File: src/rtl/m4_rr_arbiter.sv
// -----------------------------------------------------------------------------
// m4_rr_arbiter
//
// Round-robin arbiter in front of the m4 4:1 mux. It is the only driver of the
// mux select lines, so the granted source is the one that appears on m4.out.
//
// Ports:
//   clk_i      rising-edge clock
//   rst_ni     asynchronous active-low reset (synchronous release upstream)
//   req_i[3:0] level requests, req_i[k] -> m4 input i(k+1), held until served
//   gnt_o[3:0] registered one-hot grant, or all zero when the mux is unowned
//   sel1_o     registered m4 select LSB (1 selects i2/i4)
//   sel2_o     registered m4 select MSB (1 selects i3/i4)
//   gnt_vld_o  registered, high while any grant bit is set
//
// Parameter:
//   HOLD_CYCLES  max consecutive cycles one owner keeps the grant while others
//                wait; legal range 1..255. Only used with the macro below.
//
// Build option:
//   M4_ARB_HOLD_LIMIT_EN  when defined, an owner that has held the grant for
//                         HOLD_CYCLES cycles is pre-empted if anyone else is
//                         waiting. When undefined, no hold counter exists and
//                         the owner keeps the grant until its request drops.
// -----------------------------------------------------------------------------
module m4_rr_arbiter #(
   parameter int unsigned HOLD_CYCLES = 16
) (
   input  logic       clk_i,
   input  logic       rst_ni,
   input  logic [3:0] req_i,
   output logic [3:0] gnt_o,
   output logic       sel1_o,
   output logic       sel2_o,
   output logic       gnt_vld_o
);

   typedef enum logic [0:0] {StIdle, StOwn} state_e;

   state_e     state_q, state_d;
   logic [3:0] gnt_q, gnt_d;
   logic [1:0] sel_q, sel_d;
   logic [1:0] last_q, last_d;

   logic [3:0] others;
   logic [1:0] pick_idx;
   logic       take_over;

   if (HOLD_CYCLES < 1 || HOLD_CYCLES > 255) begin : g_bad_hold
      $error("m4_rr_arbiter: HOLD_CYCLES must be in 1..255");
   end

   // First set bit of mask scanning upward from last+1 with wrap. The loop runs
   // from lowest priority (last itself) to highest so the final write wins.
   function automatic logic [1:0] rr_pick(input logic [3:0] mask, input logic [1:0] last);
      logic [1:0] idx;
      rr_pick = last;
      for (int i = 4; i >= 1; i--) begin
         idx = last + 2'(i);
         if (mask[idx]) begin
            rr_pick = idx;
         end
      end
   endfunction

   // In IDLE gnt_q is zero, so one picker serves both the initial grant and
   // handover. The current owner is never a candidate for its own handover.
   assign others   = req_i & ~gnt_q;
   assign pick_idx = rr_pick(others, last_q);

`ifdef M4_ARB_HOLD_LIMIT_EN
   logic [7:0] hold_cnt_q, hold_cnt_d;
   logic       hold_expired;

   // >= rather than == so a requester arriving after saturation still pre-empts.
   assign hold_expired = (hold_cnt_q >= 8'(HOLD_CYCLES - 1));
`endif

   always_comb begin
      state_d   = state_q;
      gnt_d     = gnt_q;
      sel_d     = sel_q;
      last_d    = last_q;
      take_over = 1'b0;
`ifdef M4_ARB_HOLD_LIMIT_EN
      hold_cnt_d = hold_cnt_q;
`endif

      case (state_q)
         StIdle: begin
            if (|req_i) begin
               take_over = 1'b1;
            end
         end
         StOwn: begin
            if (|(req_i & gnt_q)) begin
`ifdef M4_ARB_HOLD_LIMIT_EN
               if (hold_expired && |others) begin
                  take_over = 1'b1;
               end else if (hold_cnt_q < 8'(HOLD_CYCLES)) begin
                  hold_cnt_d = hold_cnt_q + 8'd1;
               end
`endif
            end else if (|others) begin
               take_over = 1'b1;
            end else begin
               // sel is left alone so the mux output stays stable while idle
               state_d = StIdle;
               gnt_d   = '0;
            end
         end
         default: begin
            state_d = StIdle;
            gnt_d   = '0;
         end
      endcase

      if (take_over) begin
         state_d = StOwn;
         gnt_d   = 4'b0001 << pick_idx;
         sel_d   = pick_idx;
         last_d  = pick_idx;
`ifdef M4_ARB_HOLD_LIMIT_EN
         hold_cnt_d = '0;
`endif
      end
   end

   always_ff @(posedge clk_i or negedge rst_ni) begin
      if (!rst_ni) begin
         state_q <= StIdle;
         gnt_q   <= '0;
         sel_q   <= '0;
         last_q  <= 2'd3;
`ifdef M4_ARB_HOLD_LIMIT_EN
         hold_cnt_q <= '0;
`endif
      end else begin
         state_q <= state_d;
         gnt_q   <= gnt_d;
         sel_q   <= sel_d;
         last_q  <= last_d;
`ifdef M4_ARB_HOLD_LIMIT_EN
         hold_cnt_q <= hold_cnt_d;
`endif
      end
   end

   assign gnt_o     = gnt_q;
   assign sel1_o    = sel_q[0];
   assign sel2_o    = sel_q[1];
   assign gnt_vld_o = (state_q == StOwn);

endmodule

File: config.mk
export PLATFORM = asap7
export DESIGN_NAME = m4_rr_arbiter
export DESIGN_NICKNAME = d
export VERILOG_FILES = /design/src/rtl/m4_rr_arbiter.sv
export SDC_FILE = /design/constraint.sdc
export NUM_CORES = 1
export LEC_CHECK = 0
export ABC_AREA = 0
export BUFFER_PORTS_ARGS = -buffer_cell BUFx2_ASAP7_75t_R
export CORE_MARGIN = 1.5
export CORE_UTILIZATION = 50
export CORNER = WC
export CTS_BUF_LIST = BUFx4_ASAP7_75t_R
export DETAILED_ROUTE_END_ITERATION = 16
export PLACE_DENSITY = 0.78
export SKIP_CTS_REPAIR_TIMING = 1
export SLEW_MARGIN = 20
export SYNTH_ARGS = -nofsm -noshare
export SYNTH_HDL_FRONTEND = slang
export SYNTH_SLANG_ARGS = --single-unit
File: constraint.sdc
# times in ps, capacitances in fF
create_clock -name clk_i -period 370 [get_ports clk_i]
set_clock_uncertainty 5 [all_clocks]
set_input_delay 0 -clock clk_i [delete_from_list [all_inputs] [get_ports clk_i]]
set_output_delay 0 -clock clk_i [all_outputs]
set_load 2 [all_outputs]
# After elaboration in Yosys (flattened, before gate mapping)
# Cells that the tools add are included.
[word_totals] in_bits=6 out_inout_bits=7 regBits=9
[op_classes] addsub=3 shift=1 eq_ne=2 magnitude_cmp=3 n_reduce_logical=5 muxes=20 n_bitwise=4
[op_table] op="4-bit 2-to-1 mux" count=4
[op_table] op="4-bit OR reduction" count=3
[op_table] op="2-bit by 3-bit less-than comparator with 1-bit output (second input constant)" count=3
[op_table] op="1-bit 2-to-1 mux" count=9
[op_table] op="4-bit bitwise AND" count=2
[op_table] op="1-bit binary-select mux with 2-bit select" count=3
[op_table] op="2-bit 2-to-1 mux" count=3
[op_table] op="2-bit adder (second input constant)" count=2
[op_table] op="2-bit inequality test (second input constant)" count=2
[op_table] op="4-bit inverter" count=1
[op_table] op="1-bit by 2-bit << shifter with 4-bit output (first input constant)" count=1
[op_table] op="3-bit AND reduction" count=1
[op_table] op="2-bit by 1-bit adder with 2-bit output (second input constant)" count=1
[op_table] op="1-bit case mux with 2 select lines" count=1
[op_table] op="2-bit nonzero test" count=1
[op_table] op="1-bit inverter" count=1

# Logic depth before layout (Yosys ltp)
# Gate-level depths: netlist of run 1.
[depth] ltp_word=9 depth_mapped=6 depth_no_buf=5

# Worst setup path before layout of run 1
# Ideal clock, no wire load.
[synth_timing] path_kind="flip-flop to flip-flop" from="register gnt_q[1] (netlist: gnt_o[1])" to="register gnt_q[1] (netlist: gnt_o[1])" setup_ps=40.3 required_time_ps=324.7 arrival_time_ps=358.0 setup_slack_ps=-33.3 stages_incl_launch_ff=7 path_cell_list="DFFASRHQNx1 -> NAND2x1 -> NAND2x1 -> OR5x1 -> BUFx6f -> OA21x2 -> OAI22x1"
[synth_between] elab_chain_len=9
[synth_rtl] item="from (decl)" line_no="41" rtl="logic [3:0] gnt_q, gnt_d;"
[synth_rtl] item="from (signal assigned)" line_no="140" rtl="gnt_q <= gnt_d;"
[synth_rtl] item="4-bit inverter" line_no="68" rtl="assign others = req_i & ~gnt_q;"
[synth_rtl] item="4-bit bitwise AND" line_no="68"
[synth_rtl] item="1-bit binary-select mux with 2-bit select" line_no="60" rtl="if (mask[idx]) begin"
[synth_rtl] item="1-bit 2-to-1 mux (implied by the code)" line_no="60"
[synth_rtl] item="2-bit 2-to-1 mux (3 in series)" line_no="60"
[synth_rtl] item="1-bit by 2-bit << shifter with 4-bit output" line_no="120" rtl="gnt_d = 4'b0001 << pick_idx;"
[synth_rtl] item="4-bit 2-to-1 mux" line_no="118" rtl="if (take_over) begin"
# Parallel ways exist; a longest one is shown, timed or not. The select of a mux whose other input is x is not followed.
# A chain may end at the register's enable or synchronous reset.

# Worst setup path after layout of run 1
[layout_timing] from="register gnt_q[0] (netlist: gnt_o[0])" to="register last_q[0]"
[layout_between] elab_chain_len=7
[layout_rtl] item="4-bit inverter" line_no="68"
[layout_rtl] item="4-bit bitwise AND" line_no="68"
[layout_rtl] item="1-bit binary-select mux with 2-bit select" line_no="60"
[layout_rtl] item="1-bit 2-to-1 mux (implied by the code)" line_no="60"
[layout_rtl] item="2-bit 2-to-1 mux (3 in series)" line_no="60"
[layout_rtl] item="to (signal assigned)" line_no="142" rtl="last_q <= last_d;"
[layout_rtl] item="to (decl)" line_no="43" rtl="logic [1:0] last_q, last_d;"
# Parallel ways exist; a longest one is shown, timed or not. The select of a mux whose other input is x is not followed.

==> results.yml, run 1 <==
yosys:
  yosysSeqAreaShare: 0.413
  yosysUniqueCellTypes: 22
  yosysWarnings: 1
  syn-cell-area_um2: 8.25
  synth_seq_cells: 9
  async_flop_share: 1.00
  synthCells: 57
  ys_dominant_reg_cell: "DFFASRHQNx1"
  syn_avg_cell_area_um2: 0.145
sta:
  final.min_clock_period_ps: 372
  rsz0062_at_grt: "true"
  setup_viol: 4
  drv_slew: 0
  hold_slack_ps: 20.1
  post-route-period-util: 1.01
  max_slew.worst_pin.slew_ps: 99.2
  fin_setup_tns_ps: -5.40
  timing.final.ws_setup_ps: -2.10
  final_hold_viol_count: 0
  relSlewSlack: 0.690
  max_freq_mhz: 2690
place:
  hpwlAfterDp_um: 138
  io_buffers: 12
  post_dp_cell_area_um2: 11.0
  post-place-ws_ps: -1.28
  gp_congestion: 0.522
global_route:
  grt_max_degree: 10
  grt_pass1_wl_um: 283
  track_usage: 0.0445
  grt_pass1_vias: 636
  grt_overflow: 0
setup_path:
  worst-setup-path-type: "reg2reg"
  cp_max_fo: 6
  worst_setup_path_end_kind: "flop"
  cp.arrival_ps: 402
  worst_setup_path_start_kind: "flop"
  cp.required_ps: 400
min_path:
  hp-class: "in2async"
cts:
  max-clock-path-buffers: 2
  cts_root_buf: "BUFx4"
  clk_pin_slew_ps: 21
  cts_sinks: 9
  numCtsBuffers: 3
  clock_latency_ps: 67
  cts_tree: "built"
  cts_htree_levels: 1
floorplanning:
  die_y_um: 7.06
  initial_core_util: 0.539
  fp-row-count: 14
  core_area_um2: 15.3
  top_level_ports: 13
  dieArea_um2: 49.9
  die_w_um: 7.06
routing:
  wl_per_cell_um: 1.37
  first_iter_violations: 19
  ant_nets: 0
  wl_m2_um: 65
  dr.pass1.iters: 4
  wl_m4_um: 20
  wl_m3_um: 79
  vias: 684
  drcViolationCount: 0
  viasPerCell: 5.56
  routed_wl_um: 169
layout:
  final_util: 0.770
  stdcell_area_um2: 11.8
  drive_above_1_share: 0.474
  syn2layout_area_growth_pct: 42.8
  diodes: 0
  fill_cells: 91
  fin_nets: 102
status:
  violations: "negative setup slack"
  status: "finished, violations left"
power:
  ir_drop_mv: 3.54
  leakagePower_nw: 109
  powerDensity_nw_per_um2: 14400
run:
  maxCapViolCount: 0
[cell usage after synthesis (all sizes together), types with 2 or more instances]
| cell | instances | area [um^2] |
|---|---|---|
| AO22 | 2 | 0.277 |
| BUF | 2 | 0.219 |
| AND3 | 3 | 0.262 |
| DFFASRHQN | 9 | 3.41 |
| INV | 8 | 0.379 |
| OAI22 | 5 | 0.729 |
| NAND3 | 2 | 0.321 |
| NAND2 | 7 | 0.612 |
| AND2 | 4 | 0.350 |
| OAI21 | 2 | 0.233 |
| AOI22 | 2 | 0.292 |
| AOI21 | 4 | 0.467 |
[area by class of cell]
cell class | count | area (um^2) | area share
Clock buffer | 4 | 0.408 | 0.0347
Sequential cell | 9 | 3.41 | 0.290
Inverter | 8 | 0.408 | 0.0347
Tap cell | 28 | 0.816 | 0.0693
Tie cell | 9 | 0.394 | 0.0334
Multi-Input combinational cell | 37 | 4.23 | 0.359
Timing Repair Buffer | 28 | 2.11 | 0.179
[power breakdown]
group	internal [W]	leakage, nW	total (W)	switching, W
clock	0.0000151	6.60	0.0000227	0.00000761
combinational	0.0000462	80.0	0.0000986	0.0000524
sequential	0.0000366	21.9	0.0000480	0.0000114
total	0.0000978	109	0.000169	0.0000714
[worst max-delay path, stage by stage, from the launching register on]
cell and delay, ps:
DFFASRHQNx1 98, INVx1 26, AO22x2 46, OR5x1 76
BUFx6f 38, AND4x2 31, AOI21x1 18
[state kept, by name (all words and copies together) (netlist names)]
register	count
gnt_o	4
sel_q	2
last_q	2
gnt_vld_o	1
[layout by cell type (no fill, tap or decap), drive strengths merged, types with 2 or more instances in the layout]
master | Yosys | final
NAND2 | 7 | 7
BUF | 2 | 32
AND2 | 4 | 4
AND3 | 3 | 3
OAI22 | 5 | 5
AOI21 | 4 | 4
AO22 | 2 | 2
NAND3 | 2 | 2
INV | 8 | 8
OAI21 | 2 | 2
AOI22 | 2 | 2
DFFASRHQN | 9 | 9
TIEHI | 1 | 9
[per-stage QoR]
step / power [W] / instances
after floorplan: 0.000122 / 65
after global placement: 0.000145 / 114
after detailed placement: 0.000145 / 114
after CTS: 0.000168 / 118
after global routing: 0.000177 / 123
final: 0.000169 / 123
[final timing paths]
check,slack (ps),end,start,depth (start not counted)
worst max register to register,-2,last_q[0],gnt_o[0],6
worst min-delay path,20,gnt_o[0],rst_ni,5
worst max-delay path,-2,last_q[0],gnt_o[0],6
min in group clk_i,37,gnt_o[0],req_i[3],5
worst min register to register,80,sel_q[1],sel_q[1],1
max in group asynchronous,292,last_q[1],rst_ni,5
[metal layers]
metal | vias up | track usage | part of all wire
M7 | - | 0 | 0
M6 | 0 | 0 | 0
M5 | 0 | 0.0136 | 0.024
M4 | 11 | 0.0183 | 0.12
M3 | 53 | 0.0863 | 0.47
M2 | 355 | 0.0986 | 0.38
M1 | 265 | - | -
[logic make-up (layout without fill, tap and decap cells)]
kind of cell	count (synthesis)	count (layout)	synth area share
simple gates	19	19	0.226
compound gates	18	18	0.283
buf+inv	10	40	0.0724
flops	9	9	0.413
other cells	1	9	0.00530
Power figures use the tool's default switching activity.
==> run 2, diff against run 1 <==
- ABC_AREA: 0 -> 1
- CORE_UTILIZATION: 50 -> 52
==> run 2 against run 1 <==
  * The run still ends with negative setup slack unresolved
  * Global-route usage grew 0.88 points
  * Cell count grew 63%
  * Synthesized cell count is 84% higher
  * Register-to-register slack got worse by 37 ps
  * Fmax decreased by 9.0%
  * Worst setup slack worse by 37 ps
  * Via count is 64% higher
  * Sequential share of layout area is 11 points lower
  * Hold slack worse by 2.4 ps
==> results.yml, run 2 <==
status:
  status: "finished, violations left"
  violations: "negative setup slack"
routing:
  drcViolationCount: 0
  wl_per_cell_um: 1.40
  ant_nets: 0
  wl_m4_um: 12
  routed_wl_um: 279
  first_iter_violations: 13
  vias: 1120
  wl_m3_um: 151
  wl_m2_um: 102
  viasPerCell: 5.60
  dr.pass1.iters: 2
yosys:
  synth_fa_ha_area_frac: 0
  yosysMostFrequentCell: "AOI21x1"
  ys_dominant_reg_cell: "DFFASRHQNx1"
  synth_comb_area_leader: "compound AO/OA/AOI/OAI gates"
  yosys.area.top_type: "DFFASRHQNx1"
  synth-xor-area-share: 0.0240
  synth_compound_area_frac: 0.330
  yosysWarnings: 1
  syn_avg_cell_area_um2: 0.127
  yosys.area_share.simple: 0.293
  yosysUniqueCellTypes: 23
  synth_seq_cells: 9
  yosys.area.top_type_share: 0.256
  syn-cell-area_um2: 13.3
  async_flop_share: 1.00
  synthCells: 105
  yosysSeqAreaShare: 0.256
  synth_commonest_cells: "AOI21x1 (18), NAND2x1 (15), OAI21x1 (15)"
  netlist_top_cells_area: "DFFASRHQNx1 (26%), AOI21x1 (16%), OAI21x1 (13%), NAND2x1 (9.8%), NAND3x1 (6.0%)"
sta:
  relSlewSlack: 0.716
  rsz0062_at_grt: "true"
  drv_slew: 0
  post-route-period-util: 1.11
  final.min_clock_period_ps: 409
  timing.final.ws_setup_ps: -38.9
  final_hold_viol_count: 0
  setup_viol: 8
  max_freq_mhz: 2450
  max_slew.worst_pin.slew_ps: 90.9
layout:
  final_util: 0.758
  multi_input_area_um2: 8.63
  fill_cells: 133
  diodes: 0
  mostFrequentLayoutCell: "BUFx2"
  syn2layout_area_growth_pct: 38.7
  final_cell_mix: "BUFx2 (40), AOI21x1 (18), NAND2x1 (15), OAI21x1 (15)"
  fin_nets: 171
  seq_area_um2: 3.41
  largest_register_ff_count: 4
  drive_above_1_share: 0.439
cts:
  cts_tree: "built"
  max-clock-path-buffers: 2
  cts_htree_levels: 1
  numCtsBuffers: 3
  clk_pin_slew_ps: 21
  cts_sinks: 9
  cts_root_buf: "BUFx4"
  clock_latency_ps: 67
global_route:
  grt_max_degree: 11
  grt_pass1_wl_um: 453
  track_usage: 0.0533
  grt_pass1_vias: 1036
  grt_overflow: 0
setup_path:
  cpPeakStageDelay_ps: 92
  reg2reg_from: "last_q[0]"
  cpMaxStageDelayCell: "DFFASRHQNx1"
  crit_top_cell: "AOI21x1"
  reg2reg_to: "gnt_o[2]"
  path_cells: "BUFx6f, XNOR2x2, BUFx3, NAND2x1, AOI21x1, INVx2, AOI21x1, NAND2x2, OAI21x1"
  worst_setup_path_start_kind: "flop"
  worst-setup-path-type: "reg2reg"
  ff2ff_path_depth: 9
  reg2reg_slack_ps: -39
  critPathCapture: "gnt_o[2]"
  startpoint: "last_q[0]"
  cp_max_fo: 10
  worst_setup_path_end_kind: "flop"
  cp.arrival_ps: 441
  cp.required_ps: 402
place:
  hpwlAfterDp_um: 229
  gp_congestion: 0.498
  io_buffers: 12
floorplanning:
  die_y_um: 8.07
  dieArea_um2: 65.0
  initial_core_util: 0.547
  core_area_um2: 24.4
  die_w_um: 8.07
  fp-row-count: 18
  top_level_ports: 13
run:
  maxCapViolCount: 0
min_path:
  hp-class: "in2async"
run 2: routing by layer:
metal	track usage	part of all wire
M5	0.0239	0.047
M4	0.0118	0.043
M6	0	0
M3	0.116	0.54
M2	0.106	0.37
M7	0	0
run 2: worst min-delay path by stage:
stage                     depth (start not counted)   endpoint  slack (ps)  startpoint
final                                             5   gnt_o[3]          18      rst_ni
after global routing                              5   gnt_o[3]          21      rst_ni
after CTS                                         1   gnt_o[3]         -72      rst_ni
after detailed placement                          1   sel_q[1]           2      rst_ni
after global placement                            1   sel_q[0]           1      rst_ni
after floorplan                                   0  last_q[0]         -48      rst_ni
run 2: cell families (layout without fill, tap and decap cells):
kind of cell | after synthesis | count (layout)
other cells | 1 | 9
simple gates | 37 | 37
xor+xnor | 2 | 2
flops | 9 | 9
compound gates | 38 | 38
buf+inv | 18 | 69
run 2: final cells by class:
type / count / share of cell area
multi-input cells: 77 / 0.467
flip-flops and latches: 9 / 0.184
inverters: 16 / 0.0457
repair buffers: 49 / 0.203
clock buffers: 4 / 0.0221
well taps: 36 / 0.0567
tie cells: 9 / 0.0213
run 2: through the flow:
step	setup TNS [ps]	hold slack [ps]	std cells	instance area, um^2	setup WS (ps)
after floorplan	-370	-47.8	113	13.7	-57.8
after global placement	-272	1.41	185	17.2	-38.7
after detailed placement	-304	2.28	185	17.2	-42.2
after CTS	-302	-72.2	189	17.6	-42.4
after global routing	-363	21.1	200	18.5	-51.4
final	-276	17.7	200	18.5	-38.9
run 2: critical path, delay by kind of cell (launching register included):
kind | cells | cell delay (ps)
AOI/OAI and AO/OA | 3 | 77
xor gates and xnor gates | 1 | 64
buffers and inverters | 3 | 95
DFF | 1 | 92
and+or+nand+nor | 2 | 42
Power of run 2 is left out: the tool's default activity adds up to more than one toggle a clock period on the data nets, which glitch-free logic cannot reach.
==> run 3, diff against run 2 <==
- CORE_UTILIZATION: 52 -> 45
- PLACE_DENSITY: 0.78 -> 0.7
- SKIP_LAST_GASP: unset -> 1
==> run 3 against run 2 <==
  * Core utilization fell by 6.9 points
  * Highest routed layer unchanged
  * Critical path type unchanged
  * The flow still finishes with violations (negative setup slack)
  * Routed wire length fell by 2.9%
  * Global-route usage fell by 0.61 points
  * Critical endpoint is now gnt_o[3]
==> results.yml, run 3 (synthesis gave the netlist of run 2 again) <==
status:
  status: "finished, violations left"
  violations: "negative setup slack"
cts:
  cts_tree: "built"
  cts_root_buf: "BUFx4"
  numCtsBuffers: 3
  clk_pin_slew_ps: 21
  cts_sinks: 9
  cts_htree_levels: 1
  clock_latency_ps: 66
  max-clock-path-buffers: 2
setup_path:
  cpMaxStageDelayCell: "DFFASRHQNx1"
  path_cells: "BUFx6f, XNOR2x2, BUFx2, NAND2x1, AOI21x1, INVx2, AOI21x1, NAND2x2, OAI21x1"
  worst-setup-path-type: "reg2reg"
  cp.arrival_ps: 441
  worst_setup_path_end_kind: "flop"
  critical-path-top-delay-family: "buffers and inverters"
  crit_top_cell: "AOI21x1"
  reg2reg_slack_ps: -41
  cp_max_fo: 11
  critPathBufInv: 3
  worst_setup_path_start_kind: "flop"
  cp.required_ps: 400
  cpPeakStageDelay_ps: 92
floorplanning:
  initial_core_util: 0.482
  dieArea_um2: 71.3
  die_w_um: 8.44
  die_y_um: 8.44
  fp-row-count: 19
  top_level_ports: 13
  core_area_um2: 27.7
global_route:
  grt_pass1_vias: 1037
  grt_max_degree: 12
  grt_overflow: 0
  grt_pass1_wl_um: 438
  track_usage: 0.0473
layout:
  mostFrequentLayoutCell: "BUFx2"
  fin_nets: 176
  multi_input_area_um2: 8.85
  drive_above_1_share: 0.473
  diodes: 0
  final_cell_mix: "BUFx2 (46), AOI21x1 (18), OAI21x1 (15)"
  fin_cells: 207
  seq_area_um2: 3.41
  largest_register_ff_count: 4
  syn2layout_area_growth_pct: 43.2
  fill_cells: 147
place:
  post-place-ws_ps: -42.8
  hpwlAfterDp_um: 228
  io_buffers: 12
  post-place-cells: 193
  gp_congestion: 0.517
sta:
  max_freq_mhz: 2440
  hold_slack_ps: 18.1
  relSlewSlack: 0.727
  setup_viol: 8
  max_slew.worst_pin.slew_ps: 87.3
  timing.final.ws_setup_ps: -40.6
  final_hold_viol_count: 0
  post-route-period-util: 1.11
  final.min_clock_period_ps: 411
  rsz0062_at_grt: "true"
  drv_slew: 0
routing:
  dr.pass1.iters: 2
  first_iter_violations: 13
  wl_per_cell_um: 1.31
  routed_wl_um: 271
  wl_m4_um: 8
  viasPerCell: 5.36
  wl_m2_um: 105
  drcViolationCount: 0
  wl_m3_um: 150
  vias: 1109
  ant_nets: 0
run:
  maxCapViolCount: 0
min_path:
  hp-class: "in2async"
==> run 3: changes by cell type in the layout (fill, tap and decap cells not counted), moves of 2 or more <==
cell     before  now
NAND2x1      15   13
BUFx2        40   46
BUFx3         8    5
NAND2x2       4    6
==> run 3: final timing paths <==
kind                                   to       from  cells after the start
worst max-delay path             gnt_o[3]  last_q[0]                      9
worst min register to register   sel_q[1]   sel_q[1]                      1
worst min-delay path             sel_q[0]     rst_ni                      5
min in group clk_i               gnt_o[0]   req_i[0]                      6
max in group asynchronous       last_q[1]     rst_ni                      5
worst max register to register   gnt_o[3]  last_q[0]                      9
==> run 3: area by class of cell <==
class | count | share of cell area
Tap cell | 38 | 0.0580
Clock buffer | 4 | 0.0214
Inverter | 16 | 0.0443
Timing Repair Buffer | 53 | 0.214
Sequential cell | 9 | 0.179
Tie cell | 9 | 0.0206
Multi-Input combinational cell | 78 | 0.463
==> run 3: stage by stage <==
stage                     instance area, um^2  setup TNS (ps)   util
after CTS                                18.1            -305  0.655
after global routing                     19.1            -371  0.689
final                                    19.1            -266  0.689
after detailed placement                 17.7            -303  0.640
after global placement                   17.7            -266  0.640
after floorplan                          13.7            -370      -
==> run 3: worst register-to-register path, delay by kind of cell (launching register included) <==
| kind | cells | stage delay (ps) |
|---|---|---|
| flops | 1 | 92 |
| xor+xnor | 1 | 63 |
| simple gates | 2 | 45 |
| buf+inv | 3 | 98 |
| compound gates | 3 | 77 |
==> run 3: layer usage <==
metal,global-route usage,up-vias,share of wire
M7,0,-,0
M4,0.0124,10,0.030
M5,0.0132,0,0.026
M3,0.0993,27,0.55
M2,0.103,607,0.39
M6,0,0,0
M1,-,465,-
Power of run 3 is left out for the same reason.
